### config.mk
export PLATFORM = ihp-sg13g2
export DESIGN_NAME = hit_manager
export DESIGN_NICKNAME = d
export VERILOG_FILES = /design/src/rtl/game_pkg.sv /design/src/rtl/frame_timer.sv /design/src/rtl/hit_manager.sv
export SDC_FILE = /design/constraint.sdc
export NUM_CORES = 1
export LEC_CHECK = 0
export BUFFER_PORTS_ARGS = -buffer_cell sg13g2_buf_2
export CAP_MARGIN = 20
export CELL_PAD_IN_SITES_DETAIL_PLACEMENT = 2
export CELL_PAD_IN_SITES_GLOBAL_PLACEMENT = 2
export CORE_MARGIN = 20
export CORE_UTILIZATION = 40
export CTS_BUF_LIST = sg13g2_buf_4 sg13g2_buf_8 sg13g2_buf_16
export DETAILED_ROUTE_END_ITERATION = 16
export HOLD_SLACK_MARGIN = 0.1
export PLACE_DENSITY = 0.93
export SETUP_SLACK_MARGIN = 0.05
export SYNTH_ARGS = -nofsm -noshare
export SYNTH_HDL_FRONTEND = slang
export SYNTH_HIERARCHICAL = 1
export SYNTH_SLANG_ARGS = --single-unit
### constraint.sdc
create_clock -name clk -period 2.5 [get_ports clk]
set_clock_uncertainty 0.15 [all_clocks]
set_input_delay 0.5 -clock clk [delete_from_list [all_inputs] [get_ports clk]]
set_output_delay 0.5 -clock clk [all_outputs]
set_load 0.03 [all_outputs]
### src/rtl/game_pkg.sv
// ============================================================================
// Module      : game_pkg
// Description : Shared state encoding and timing defaults for hit handling.
// Revision    : 1.0 - initial release
// ============================================================================
`default_nettype none

package game_pkg;

  localparam int DEFAULT_IMMUNE_FRAMES = 120;
  localparam int DEFAULT_BLINK_FRAMES  = 8;
  localparam int FRAME_CNT_W           = 8;

  typedef enum logic [1:0] {
    VULNERABLE = 2'd0,
    HIT        = 2'd1,
    IMMUNE     = 2'd2,
    DEAD       = 2'd3
  } hit_state_t;

  // States in which the lives counter must be left alone.
  function automatic logic is_immortal_state(input hit_state_t s);
    return (s == IMMUNE) || (s == DEAD);
  endfunction

endpackage

`default_nettype wire

### src/rtl/frame_timer.sv
// ============================================================================
// Module      : frame_timer
// Description : Counts video frames during invulnerability and produces the
//               expiry flag and the sprite blink phase.
// Revision    : 1.0 - initial release
// ============================================================================
`default_nettype none

module frame_timer
  import game_pkg::*;
#(
  parameter int TERMINAL_COUNT = DEFAULT_IMMUNE_FRAMES,
  parameter int BLINK_PERIOD   = DEFAULT_BLINK_FRAMES
) (
  input  logic clk,
  input  logic resetN,
  input  logic start,
  input  logic enable,
  input  logic startOfFrame,
  output logic terminalCount,
  output logic blinkPhase
);

  localparam logic [FRAME_CNT_W-1:0] c_TERMINAL   = FRAME_CNT_W'(TERMINAL_COUNT);
  localparam logic [FRAME_CNT_W-1:0] c_BLINK_LAST = FRAME_CNT_W'(BLINK_PERIOD - 1);

  logic [FRAME_CNT_W-1:0] r_frameCnt;
  logic [FRAME_CNT_W-1:0] r_blinkCnt;
  logic                   r_blinkPhase;
  logic                   w_frameTick;
  logic                   w_atTerminal;

  assign w_frameTick  = enable && startOfFrame;
  assign w_atTerminal = (r_frameCnt == c_TERMINAL);

  // start wins over a coincident frame pulse so the entry frame is never counted.
  always_ff @(posedge clk or negedge resetN) begin
    if (!resetN) begin
      r_frameCnt <= '0;
    end else if (start) begin
      r_frameCnt <= '0;
    end else if (w_frameTick && !w_atTerminal) begin
      r_frameCnt <= r_frameCnt + FRAME_CNT_W'(1);
    end
  end

  always_ff @(posedge clk or negedge resetN) begin
    if (!resetN) begin
      r_blinkCnt   <= '0;
      r_blinkPhase <= 1'b0;
    end else if (start) begin
      r_blinkCnt   <= '0;
      r_blinkPhase <= 1'b0;
    end else if (w_frameTick) begin
      if (r_blinkCnt == c_BLINK_LAST) begin
        r_blinkCnt   <= '0;
        r_blinkPhase <= ~r_blinkPhase;
      end else begin
        r_blinkCnt <= r_blinkCnt + FRAME_CNT_W'(1);
      end
    end
  end

  assign terminalCount = w_atTerminal;
  assign blinkPhase    = r_blinkPhase;

endmodule

`default_nettype wire

### src/rtl/hit_manager.sv
// ============================================================================
// Module      : hit_manager
// Description : Player hit handling: one life-loss request per hit, timed
//               invulnerability with blinking sprite, sticky game over.
//               Optional feature macro: GOD_MODE_EN (adds input godMode).
// Revision    : 1.0 - initial release
// ============================================================================
`default_nettype none

module hit_manager
  import game_pkg::*;
#(
  parameter int IMMUNE_FRAMES = DEFAULT_IMMUNE_FRAMES,
  parameter int BLINK_FRAMES  = DEFAULT_BLINK_FRAMES
) (
  input  logic       clk,
  input  logic       resetN,
`ifdef GOD_MODE_EN
  input  logic       godMode,
`endif
  input  logic       startOfFrame,
  input  logic       collision,
  input  logic [3:0] remainingLives,
  output logic       decreaseLife,
  output logic       immortal,
  output logic       playerVisible,
  output logic       gameOver
);

  hit_state_t r_state;
  hit_state_t w_nextState;
  logic       w_god;
  logic       w_noLives;
  logic       w_timerStart;
  logic       w_timerEnable;
  logic       w_terminal;
  logic       w_blinkPhase;

`ifdef GOD_MODE_EN
  assign w_god = godMode;
`else
  assign w_god = 1'b0;
`endif

  assign w_noLives     = (remainingLives == 4'd0);
  // The timer is cleared on the HIT->IMMUNE edge and only counts inside IMMUNE.
  assign w_timerStart  = (r_state == HIT);
  assign w_timerEnable = (r_state == IMMUNE);

  frame_timer #(
    .TERMINAL_COUNT (IMMUNE_FRAMES),
    .BLINK_PERIOD   (BLINK_FRAMES)
  ) u_frame_timer (
    .clk           (clk),
    .resetN        (resetN),
    .start         (w_timerStart),
    .enable        (w_timerEnable),
    .startOfFrame  (startOfFrame),
    .terminalCount (w_terminal),
    .blinkPhase    (w_blinkPhase)
  );

  always_ff @(posedge clk or negedge resetN) begin
    if (!resetN) begin
      r_state <= VULNERABLE;
    end else begin
      r_state <= w_nextState;
    end
  end

  always_comb begin
    w_nextState = r_state;
    case (r_state)
      VULNERABLE: begin
        if (w_noLives) begin
          w_nextState = DEAD;
        end else if (collision && !w_god) begin
          w_nextState = HIT;
        end
      end
      HIT: begin
        w_nextState = IMMUNE;
      end
      IMMUNE: begin
        if (w_noLives) begin
          w_nextState = DEAD;
        end else if (w_terminal) begin
          w_nextState = VULNERABLE;
        end
      end
      DEAD: begin
        w_nextState = DEAD;
      end
      default: begin
        w_nextState = VULNERABLE;
      end
    endcase
  end

  always_comb begin
    decreaseLife  = (r_state == HIT);
    immortal      = is_immortal_state(r_state) || w_god;
    gameOver      = (r_state == DEAD);
    playerVisible = 1'b1;
    case (r_state)
      IMMUNE:  playerVisible = ~w_blinkPhase;
      DEAD:    playerVisible = 1'b0;
      default: playerVisible = 1'b1;
    endcase
  end

endmodule

`default_nettype wire
==> impl_metrics.toml, run 1 <==
[logic_synthesis]
synth_comb_area_leader = "simple AND/OR/NAND/NOR gates"
yosys_warnings = 4
synth.distinct_cells = 23
syn_inst = 106
synth_compound_area_share_pct = 6.79
synth-simple-area-share_pct = 27.3
syn_avg_cell_area_um2 = 17.2
ys_ff_latch = 19
ys.flop_type = "dfrbpq_1"
ys_seq_area_share_pct = 51.2
synth.area.mux_share_pct = 6.99
synth-xor-area-share_pct = 3.99
synthesis.nets = 114
synth.cell_area_um2 = 1820

[grt]
grt_pass1_wl_mm = 5.62
grtUsagemetal3_pct = 6.31
grt.total_usage_pct = 4.78
gr-total-overflow = 0
antenna_found_initial = 0
grt_pass1_vias = 876
grt_start_max_net_pins = 9
use_metal2_pct = 13.8
metal4_usage_pct = 0
gr-max-usage-layer = "Metal2"

[sta]
setup-violations-final = 0
finalCritPeriodShare_pct = 64.7
hold_viol = 0
tightest_slew_ns = 0.376
fmax_ghz = 0.619
rsz0062_at_grt = "no"
relSlewSlack_pct = 85.0
holdWs_ns = 0.184
slew_viol_final = 0
fin_tns_setup_ns = 0
fin_crit_ns = 1.62
fanout_violations = 0

[floorplan]
die_h_um = 107
core_region_area_um2 = 4320
initial_core_util_pct = 42.1
placementRows = 17
tapCellCount = 0
die-area_um2 = 11500
die_w_um = 107
ios = 12

[clock_tree]
clk_pin_slew_worst_paths_ns = 0.04
clock_sinks = 19
htree_levels = 2
postCtsHoldBufs = 0
cts_buffers = 5
cts_root_buf = "buf_4"
clk_latency_ns = 0.19
cts_tree = "done"
postCtsResizedCells = 0
cts_setup_buffers = 0
cts_buffer_depth = 2

[setup_path]
critPathCaptureType = "register"
worstPathRequired_ns = 2.43
setup.worst_path.class = "register to register"
critPathLaunchType = "register"
crit_fanout = 7
arrival_ns = 1.54

[route]
first_pass_iters = 4
ant_nets = 0
drt_iter0_drc = 63
wl_per_cell_um = 27.3
viasPerCell = 6.66
drc = 0
wl_mm = 3.39
vias = 826

[finish]
final_common_cell = "dfrbpq_1"
area_growth_pct = 10.2
layout_common_cells = "dfrbpq_1 (19), nor2_1 (15), buf_2 (11)"
fin_nets = 133
n_fill_cell = 282
layout-drive-gt1-share_pct = 16.1
n_antenna_cell = 0

[placement]
dp_hpwl_mm = 2.58
numPortBuffers = 11
place_congestion = 0.453

[hold_path]
hp-class = "register to register"

[power]
comb_power_share_pct = 11.9
switchingPower_mw = 0.163
vdd.ir_drop.worst_mv = 3.10
power.density_cell_area_nw_per_um2 = 393
p_leak_nw = 150
total_power_mw = 0.787
internal_power_mw = 0.623
power_frac_clock_pct = 18.3
sequentialPowerShare_pct = 69.9
switching_share_pct = 20.8

[status]
outcome = "complete, no violations"

[run]
drv_cap = 0
## registers in the layout (all words and copies together), names as in the netlist
signal,cells
r_state,2
u_frame_timer/blinkPhase,1
u_frame_timer/r_blinkCnt,8
u_frame_timer/r_frameCnt,8
## cells in the mapped netlist (3+ instances only)
library cell   n  area [µm²]
xor2_1         3        43.5
buf_1          4        29.0
nor3_1         4        36.3
dfrbpq_1      19         931
o21ai_1        8        72.6
nor2b_1        8        72.6
nand4_1        4        43.5
nand2_1        3        21.8
nor2_1        15         109
inv_1          7        38.1
mux2_1         7         127
nand3_1        5        45.4
a21oi_1        4        36.3
## layout make-up
type | instances | area [µm²] | area share [%]
Inverter | 7 | 38.1 | 1.90
Sequential cell | 19 | 931 | 46.5
Clock buffer | 5 | 72.6 | 3.62
Timing Repair Buffer | 16 | 136 | 6.79
Multi-Input combinational cell | 76 | 820 | 40.9
Clock inverter | 1 | 5.44 | 0.272
## through the flow
stage	instances	util (%)	setup slack (ns)	area, µm²
after CTS	124	46.4	0.886	2000
after global routing	124	46.4	0.706	2000
after detailed placement	118	44.6	0.871	1930
after floorplan	106	-	1.08	1820
after global placement	118	44.6	0.901	1930
final	124	46.4	0.884	2000
## cells by family after synthesis
family                    count (synthesis)
AOI/OAI and AO/OA                        13
xor gates and xnor gates                  5
buffers and inverters                    11
DFF                                      19
muxes                                     7
and+or+nand+nor                          51
## critical path: stages, from the launching register on
cell      delay (ns)
dfrbpq_1        0.22
inv_1           0.08
nor2_1          0.19
nand4_1         0.39
nor4_1          0.25
mux2_1          0.21
## power by group through the flow
stage / Combinational [mW] / Clock (mW) / Sequential [mW]
2_1_floorplan: 0.0684 / 0 / 0.541
3_3_place_gp: 0.0870 / 0 / 0.551
3_5_place_dp: 0.0938 / 0 / 0.553
4_1_cts: 0.0955 / 0.146 / 0.549
5_1_grt: 0.108 / 0.159 / 0.556
6_report: 0.0933 / 0.144 / 0.550
## worst paths after layout
kind	startpoint	to	slack, ns	depth (start not counted)
worst max-delay path	r_state[1]	u_frame_timer/r_frameCnt[6]	0.88	5
worst min-delay path	u_frame_timer/r_blinkCnt[6]	u_frame_timer/r_blinkCnt[6]	0.18	2
worst max register to register	r_state[1]	u_frame_timer/r_frameCnt[6]	0.88	5
worst min register to register	u_frame_timer/r_blinkCnt[6]	u_frame_timer/r_blinkCnt[6]	0.18	2
max in group asynchronous	resetN	u_frame_timer/r_blinkCnt[1]	1.50	2
min in group asynchronous	resetN	u_frame_timer/r_frameCnt[7]	0.40	1
## per-layer routing
| layer | share of wire (%) | wire (µm) |
|---|---|---|
| Metal2 | 60 | 2050 |
| Metal3 | 38 | 1300 |
| Metal4 | 1.0 | 35 |
| Metal5 | 0 | 0 |
No activity file was read; power rests on OpenSTA's default activity.
==> run 2: changes to the inputs <==
CORE_UTILIZATION = 35   (was 40)
PLACE_DENSITY = 0.87   (was 0.93)
clock period = 1.3 ns   (was 2.5 ns; I/O delays follow)
==> run 2 against run 1 <==
Effect of this change: register-to-register slack got worse by 0.78 ns; die area increased by 8.9%; non-clock buffer count increased by 14; critical endpoint is now decreaseLife; largest power group unchanged.
==> impl_metrics.toml, run 2 (same netlist as run 1, synthesis figures left out) <==
[sta]
hold_viol = 0
relSlewSlack_pct = 90.7
slew_viol_final = 0
setup-violations-final = 0
finalCritPeriodShare_pct = 91.8
holdWs_ns = 0.126
fin_crit_ns = 1.19
tightest_slew_ns = 0.234
fanout_violations = 0
rsz0062_at_grt = "yes"
fmax_ghz = 0.838

[floorplan]
placementRows = 18
initial_core_util_pct = 37.4
tapCellCount = 0
core_region_area_um2 = 4870
die_h_um = 112
ios = 12
die-area_um2 = 12600
die_w_um = 112

[placement]
place_congestion = 0.464
dp_hpwl_mm = 2.90
numPortBuffers = 11
placed_area_um2 = 1970

[clock_tree]
cts_tree = "done"
clk_latency_ns = 0.19
postCtsHoldBufs = 0
cts_root_buf = "buf_4"
clk_pin_slew_worst_paths_ns = 0.04
htree_levels = 2
clock_sinks = 19
cts_buffer_depth = 2
cts_buffers = 5

[setup_path]
crit_fanout = 4
crit_buf_inv = 2
cpLargestDelayFamily = "buffers and inverters"
worstPathRequired_ns = 0.89
setup.worst_path.class = "register to primary output"
arrival_ns = 0.78
slowest_delay_ns = 0.20
critPathLaunchType = "register"
critical-path-slowest-cell = "dfrbpq_1"
critPathCaptureType = "primary output"
path_cells = "buf_1 -> nor2b_2 -> buf_2"

[route]
first_pass_iters = 4
vias = 842
drt_iter0_drc = 41
wl_mm = 3.96
wl_per_cell_um = 28.3
viasPerCell = 6.01
drc = 0
ant_nets = 0

[grt]
grt_start_max_net_pins = 9
gr-total-overflow = 0
grt_pass1_vias = 915
grt.total_usage_pct = 4.56
antenna_found_initial = 0
grt_pass1_wl_mm = 6.03

[power]
p_leak_nw = 173
power.density_cell_area_nw_per_um2 = 714
vdd.ir_drop.worst_mv = 5.81

[finish]
final_common_cell = "dfrbpq_1"
fin_nets = 147
design_area_um2 = 2170
n_fill_cell = 322
layout_common_cells = "dfrbpq_1 (18), buf_2 (15), nor2_1 (14), buf_1 (14), inv_1 (9)"
area_growth_pct = 19.3
layout-drive-gt1-share_pct = 23.6
n_antenna_cell = 0
reg_top3 = "u_frame_timer/r_blinkCnt x8, u_frame_timer/r_frameCnt x8, r_state x2"

[hold_path]
hp-class = "primary input to async pin"

[status]
outcome = "complete, no violations"

[run]
drv_cap = 0
## run 2: path summary, 6_finish.rpt
check / cells past startpoint / from / slack [ns] / to
worst max-delay path: 3 / r_state[0] / 0.11 / decreaseLife
worst min-delay path: 1 / resetN / 0.13 / u_frame_timer/r_frameCnt[4]
worst max register to register: 6 / r_state[1] / 0.11 / u_frame_timer/r_blinkCnt[4]
worst min register to register: 2 / u_frame_timer/r_blinkCnt[6] / 0.18 / u_frame_timer/r_blinkCnt[6]
max in group asynchronous: 2 / resetN / 0.57 / r_state[1]
min in group clk: 3 / collision / 0.14 / r_state[0]
## run 2: metal layers
metal / track usage, % / routed length, µm / vias to the layer above
Metal5: 0 / 0 / -
Metal4: 0 / 61 / 0
Metal3: 5.82 / 1350 / 9
Metal1: - / - / 447
Metal2: 13.5 / 2540 / 386
## run 2: metrics by stage
step | setup TNS (ns) | std cells | util (%) | power (mW) | worst slack (ns)
2_1_floorplan | 0 | 106 | - | 1.17 | 0.0371
3_3_place_gp | 0 | 123 | 40.5 | 1.23 | 0.0664
3_5_place_dp | -0.0224 | 123 | 40.5 | 1.26 | -0.0193
4_1_cts | 0 | 134 | 43.2 | 1.54 | 0.0529
5_1_grt | 0 | 140 | 44.6 | 1.61 | 0.0239
6_report | 0 | 140 | 44.6 | 1.55 | 0.106
## run 2: power by group
part	switching [mW]	internal [mW]
sequential	0.0936	0.970
combinational	0.110	0.0886
clock	0.137	0.148
total	0.340	1.21
## run 2: timing repair
item | 4_1_cts | 5_1_grt
endpoints found under the hold margin | 0 | 0
setup buffers | 3 | 6
pin swaps | 1 | 2
endpoints found under the setup margin | 8 | 8
gates resized for setup | 4 | 3
## run 2: cell type report
type                       instances  area [µm²]  share of cell area [%]
sequential                        19         933                    43.0
timing repair buffer              30         252                    11.6
inverter                           7        39.9                    1.84
multi-input combinational         76         855                    39.4
clock buffer                       5        72.6                    3.35
clock inverter                     3        16.3                   0.753
## run 2: worst reg2reg max path: stages, from the launching register on
cell and delay, ns:
dfrbpq_2 0.19, inv_2 0.05, nor2_2 0.08, buf_2 0.11
and4_2 0.23, nand3_1 0.11, mux2_1 0.15
==> run 3: changes to the inputs <==
ABC_AREA = 1   (was default)
CORE_UTILIZATION = 33   (was 35)
TNS_END_PERCENT = 5   (was default)
==> run 3 against run 2 <==
Effect of this change: cell area is 4.3% higher; via count is 17% higher; global-route usage barely moved; worst setup slack worse by 0.021 ns; utilization down 3.6 points; die area up 9.2%; count of clock-buffer cells in the layout unchanged; cell count up 21%; flip-flop and latch count unchanged; non-clock buffer count fell by 5; largest cell class unchanged.
==> impl_metrics.toml, run 3 <==
[status]
outcome = "complete, no violations"

[logic_synthesis]
ys_seq_area_share_pct = 47.5
yosys-top-cells-count = "nand2_1 (22), dfrbpq_1 (19), inv_1 (19), nor2_1 (18), nor2_2 (9)"
synthesis.nets = 148
ys_ff_latch = 19
synth.top_cells.by_area = "dfrbpq_1 (47%), nand2_1 (8.1%), nor2_1 (6.7%)"
syn_inst = 140
synth.distinct_cells = 23
synth_top_area_share_pct = 47.5
synth.cell_area_um2 = 1960
syn_avg_cell_area_um2 = 14.0
yosys_warnings = 4
synth.most_common_cell = "nand2_1"
ys.flop_type = "dfrbpq_1"
yosysTopAreaCell = "dfrbpq_1"

[power]
power.density_cell_area_nw_per_um2 = 901
vdd.ir_drop.worst_mv = 3.83
p_leak_nw = 207
total_power_mw = 2.04

[floorplan]
placementRows = 19
die_h_um = 117
ios = 12
die_w_um = 117
initial_core_util_pct = 35.6
die-area_um2 = 13700
core_region_area_um2 = 5520
tapCellCount = 0

[grt]
grt_pass1_wl_mm = 6.94
gr-total-overflow = 0
grt.total_usage_pct = 4.60
antenna_found_initial = 0
grt_start_max_net_pins = 9
grt_pass1_vias = 1047

[placement]
dp_hpwl_mm = 3.27
numPortBuffers = 11
place_congestion = 0.461

[finish]
fin_nets = 179
final_common_cell = "nand2_1"
reg_top3 = "u_frame_timer/r_blinkCnt x8, u_frame_timer/r_frameCnt x8, r_state x2"
layout_common_cells = "nand2_1 (22), inv_1 (20), nor2_1 (18)"
area_growth_pct = 15.3
layout-drive-gt1-share_pct = 26.5
n_antenna_cell = 0

[setup_path]
setup.worst_path.class = "register to register"
ff2ff_path_depth = 6
cpLargestDelayFamily = "simple AND/OR/NAND/NOR gates"
slowest_delay_ns = 0.21
critical-path-slowest-cell = "dfrbpq_2"
crit_fanout = 5
r2r-start = "r_state[1]"
crit_buf_inv = 1
path_cells = "nor2b_2 -> nand2_2 -> nor2_2 -> buf_1 -> a21oi_1 -> nor3_2"
r2r_slack_ns = 0.09
worstPathRequired_ns = 1.20
r2r-end = "u_frame_timer/blinkPhase"
critPathCaptureType = "register"
arrival_ns = 1.12
critPathLaunchType = "register"

[sta]
fin_crit_ns = 1.21
fmax_ghz = 0.823
relSlewSlack_pct = 92.1
tightest_slew_ns = 0.199
rsz0062_at_grt = "yes"
slew_viol_final = 0
setup-violations-final = 0
fanout_violations = 0
finalCritPeriodShare_pct = 93.4
fin_tns_setup_ns = 0
hold_viol = 0

[route]
first_pass_iters = 4
wl_mm = 4.42
vias = 983
viasPerCell = 5.78
wl_per_cell_um = 26.0
drt_iter0_drc = 40
ant_nets = 0
drc = 0

[clock_tree]
cts_root_buf = "buf_4"
clock_sinks = 19
clk_pin_slew_worst_paths_ns = 0.04
cts_tree = "done"
htree_levels = 2
cts_buffer_depth = 2
clk_latency_ns = 0.19
cts_buffers = 5

[hold_path]
hp-class = "primary input to async pin"

[run]
drv_cap = 0
[run 3: per-layer routing]
layer | part of all wire, % | up-vias | routed length [µm] | track usage (%)
Metal1 | - | 518 | - | -
Metal2 | 65 | 457 | 2890 | 13.0
Metal3 | 34 | 8 | 1510 | 6.24
Metal4 | 0.48 | 0 | 21 | 0
Metal5 | 0 | - | 0 | 0
[run 3: what timing repair did]
action,4_1_cts,5_1_grt
setup endpoints to repair,2,13
pin swaps,1,3
setup buffers,3,5
hold buffers,0,0
gates resized for setup,0,3
[run 3: layout make-up]
class	instances	area, µm²
clock buffer	5	72.6
fill	389	3260
timing repair buffer	25	220
clock inverter	1	5.44
sequential	19	934
multi-input combinational	97	893
inverter	23	136
[run 3: report_power, final]
part	total (mW)	switching [mW]	internal, mW
combinational	0.625	0.380	0.245
clock	0.281	0.137	0.144
sequential	1.13	0.0982	1.03
total	2.04	0.615	1.42
[run 3: how the worst max path moves through the flow]
stage / slack, ns / startpoint / depth (start not counted) / endpoint
floorplan: 0.06 / r_state[1] / 7 / u_frame_timer/r_blinkCnt[7]
global placement: 0.17 / r_state[1] / 7 / u_frame_timer/r_blinkCnt[7]
detailed placement: 0.08 / r_state[1] / 7 / u_frame_timer/r_blinkCnt[7]
CTS: 0.01 / r_state[1] / 6 / u_frame_timer/blinkPhase
global route: 0.02 / r_state[1] / 7 / u_frame_timer/r_blinkCnt[7]
finish: 0.09 / r_state[1] / 6 / u_frame_timer/blinkPhase
[run 3: kinds of logic after synthesis]
group | Yosys count | share of synthesized area, %
AND/OR/NAND/NOR | 85 | 39.0
XOR/XNOR | 1 | 0.740
buffers and inverters | 24 | 7.40
flip-flops | 19 | 47.5
AO/OA/AOI/OAI | 11 | 5.37
[run 3: metrics by stage]
step                      instance area (µm²)  utilization (%)  hold WS, ns  worst slack (ns)  std cells
after floorplan                          1960                -        0.120            0.0650        140
after global placement                   2100             38.0        0.139             0.167        156
after detailed placement                 2100             38.0        0.158            0.0753        156
after CTS                                2210             40.1        0.144           0.00975        165
after global routing                     2260             41.0        0.136            0.0183        170
final                                    2260             41.0        0.141            0.0852        170
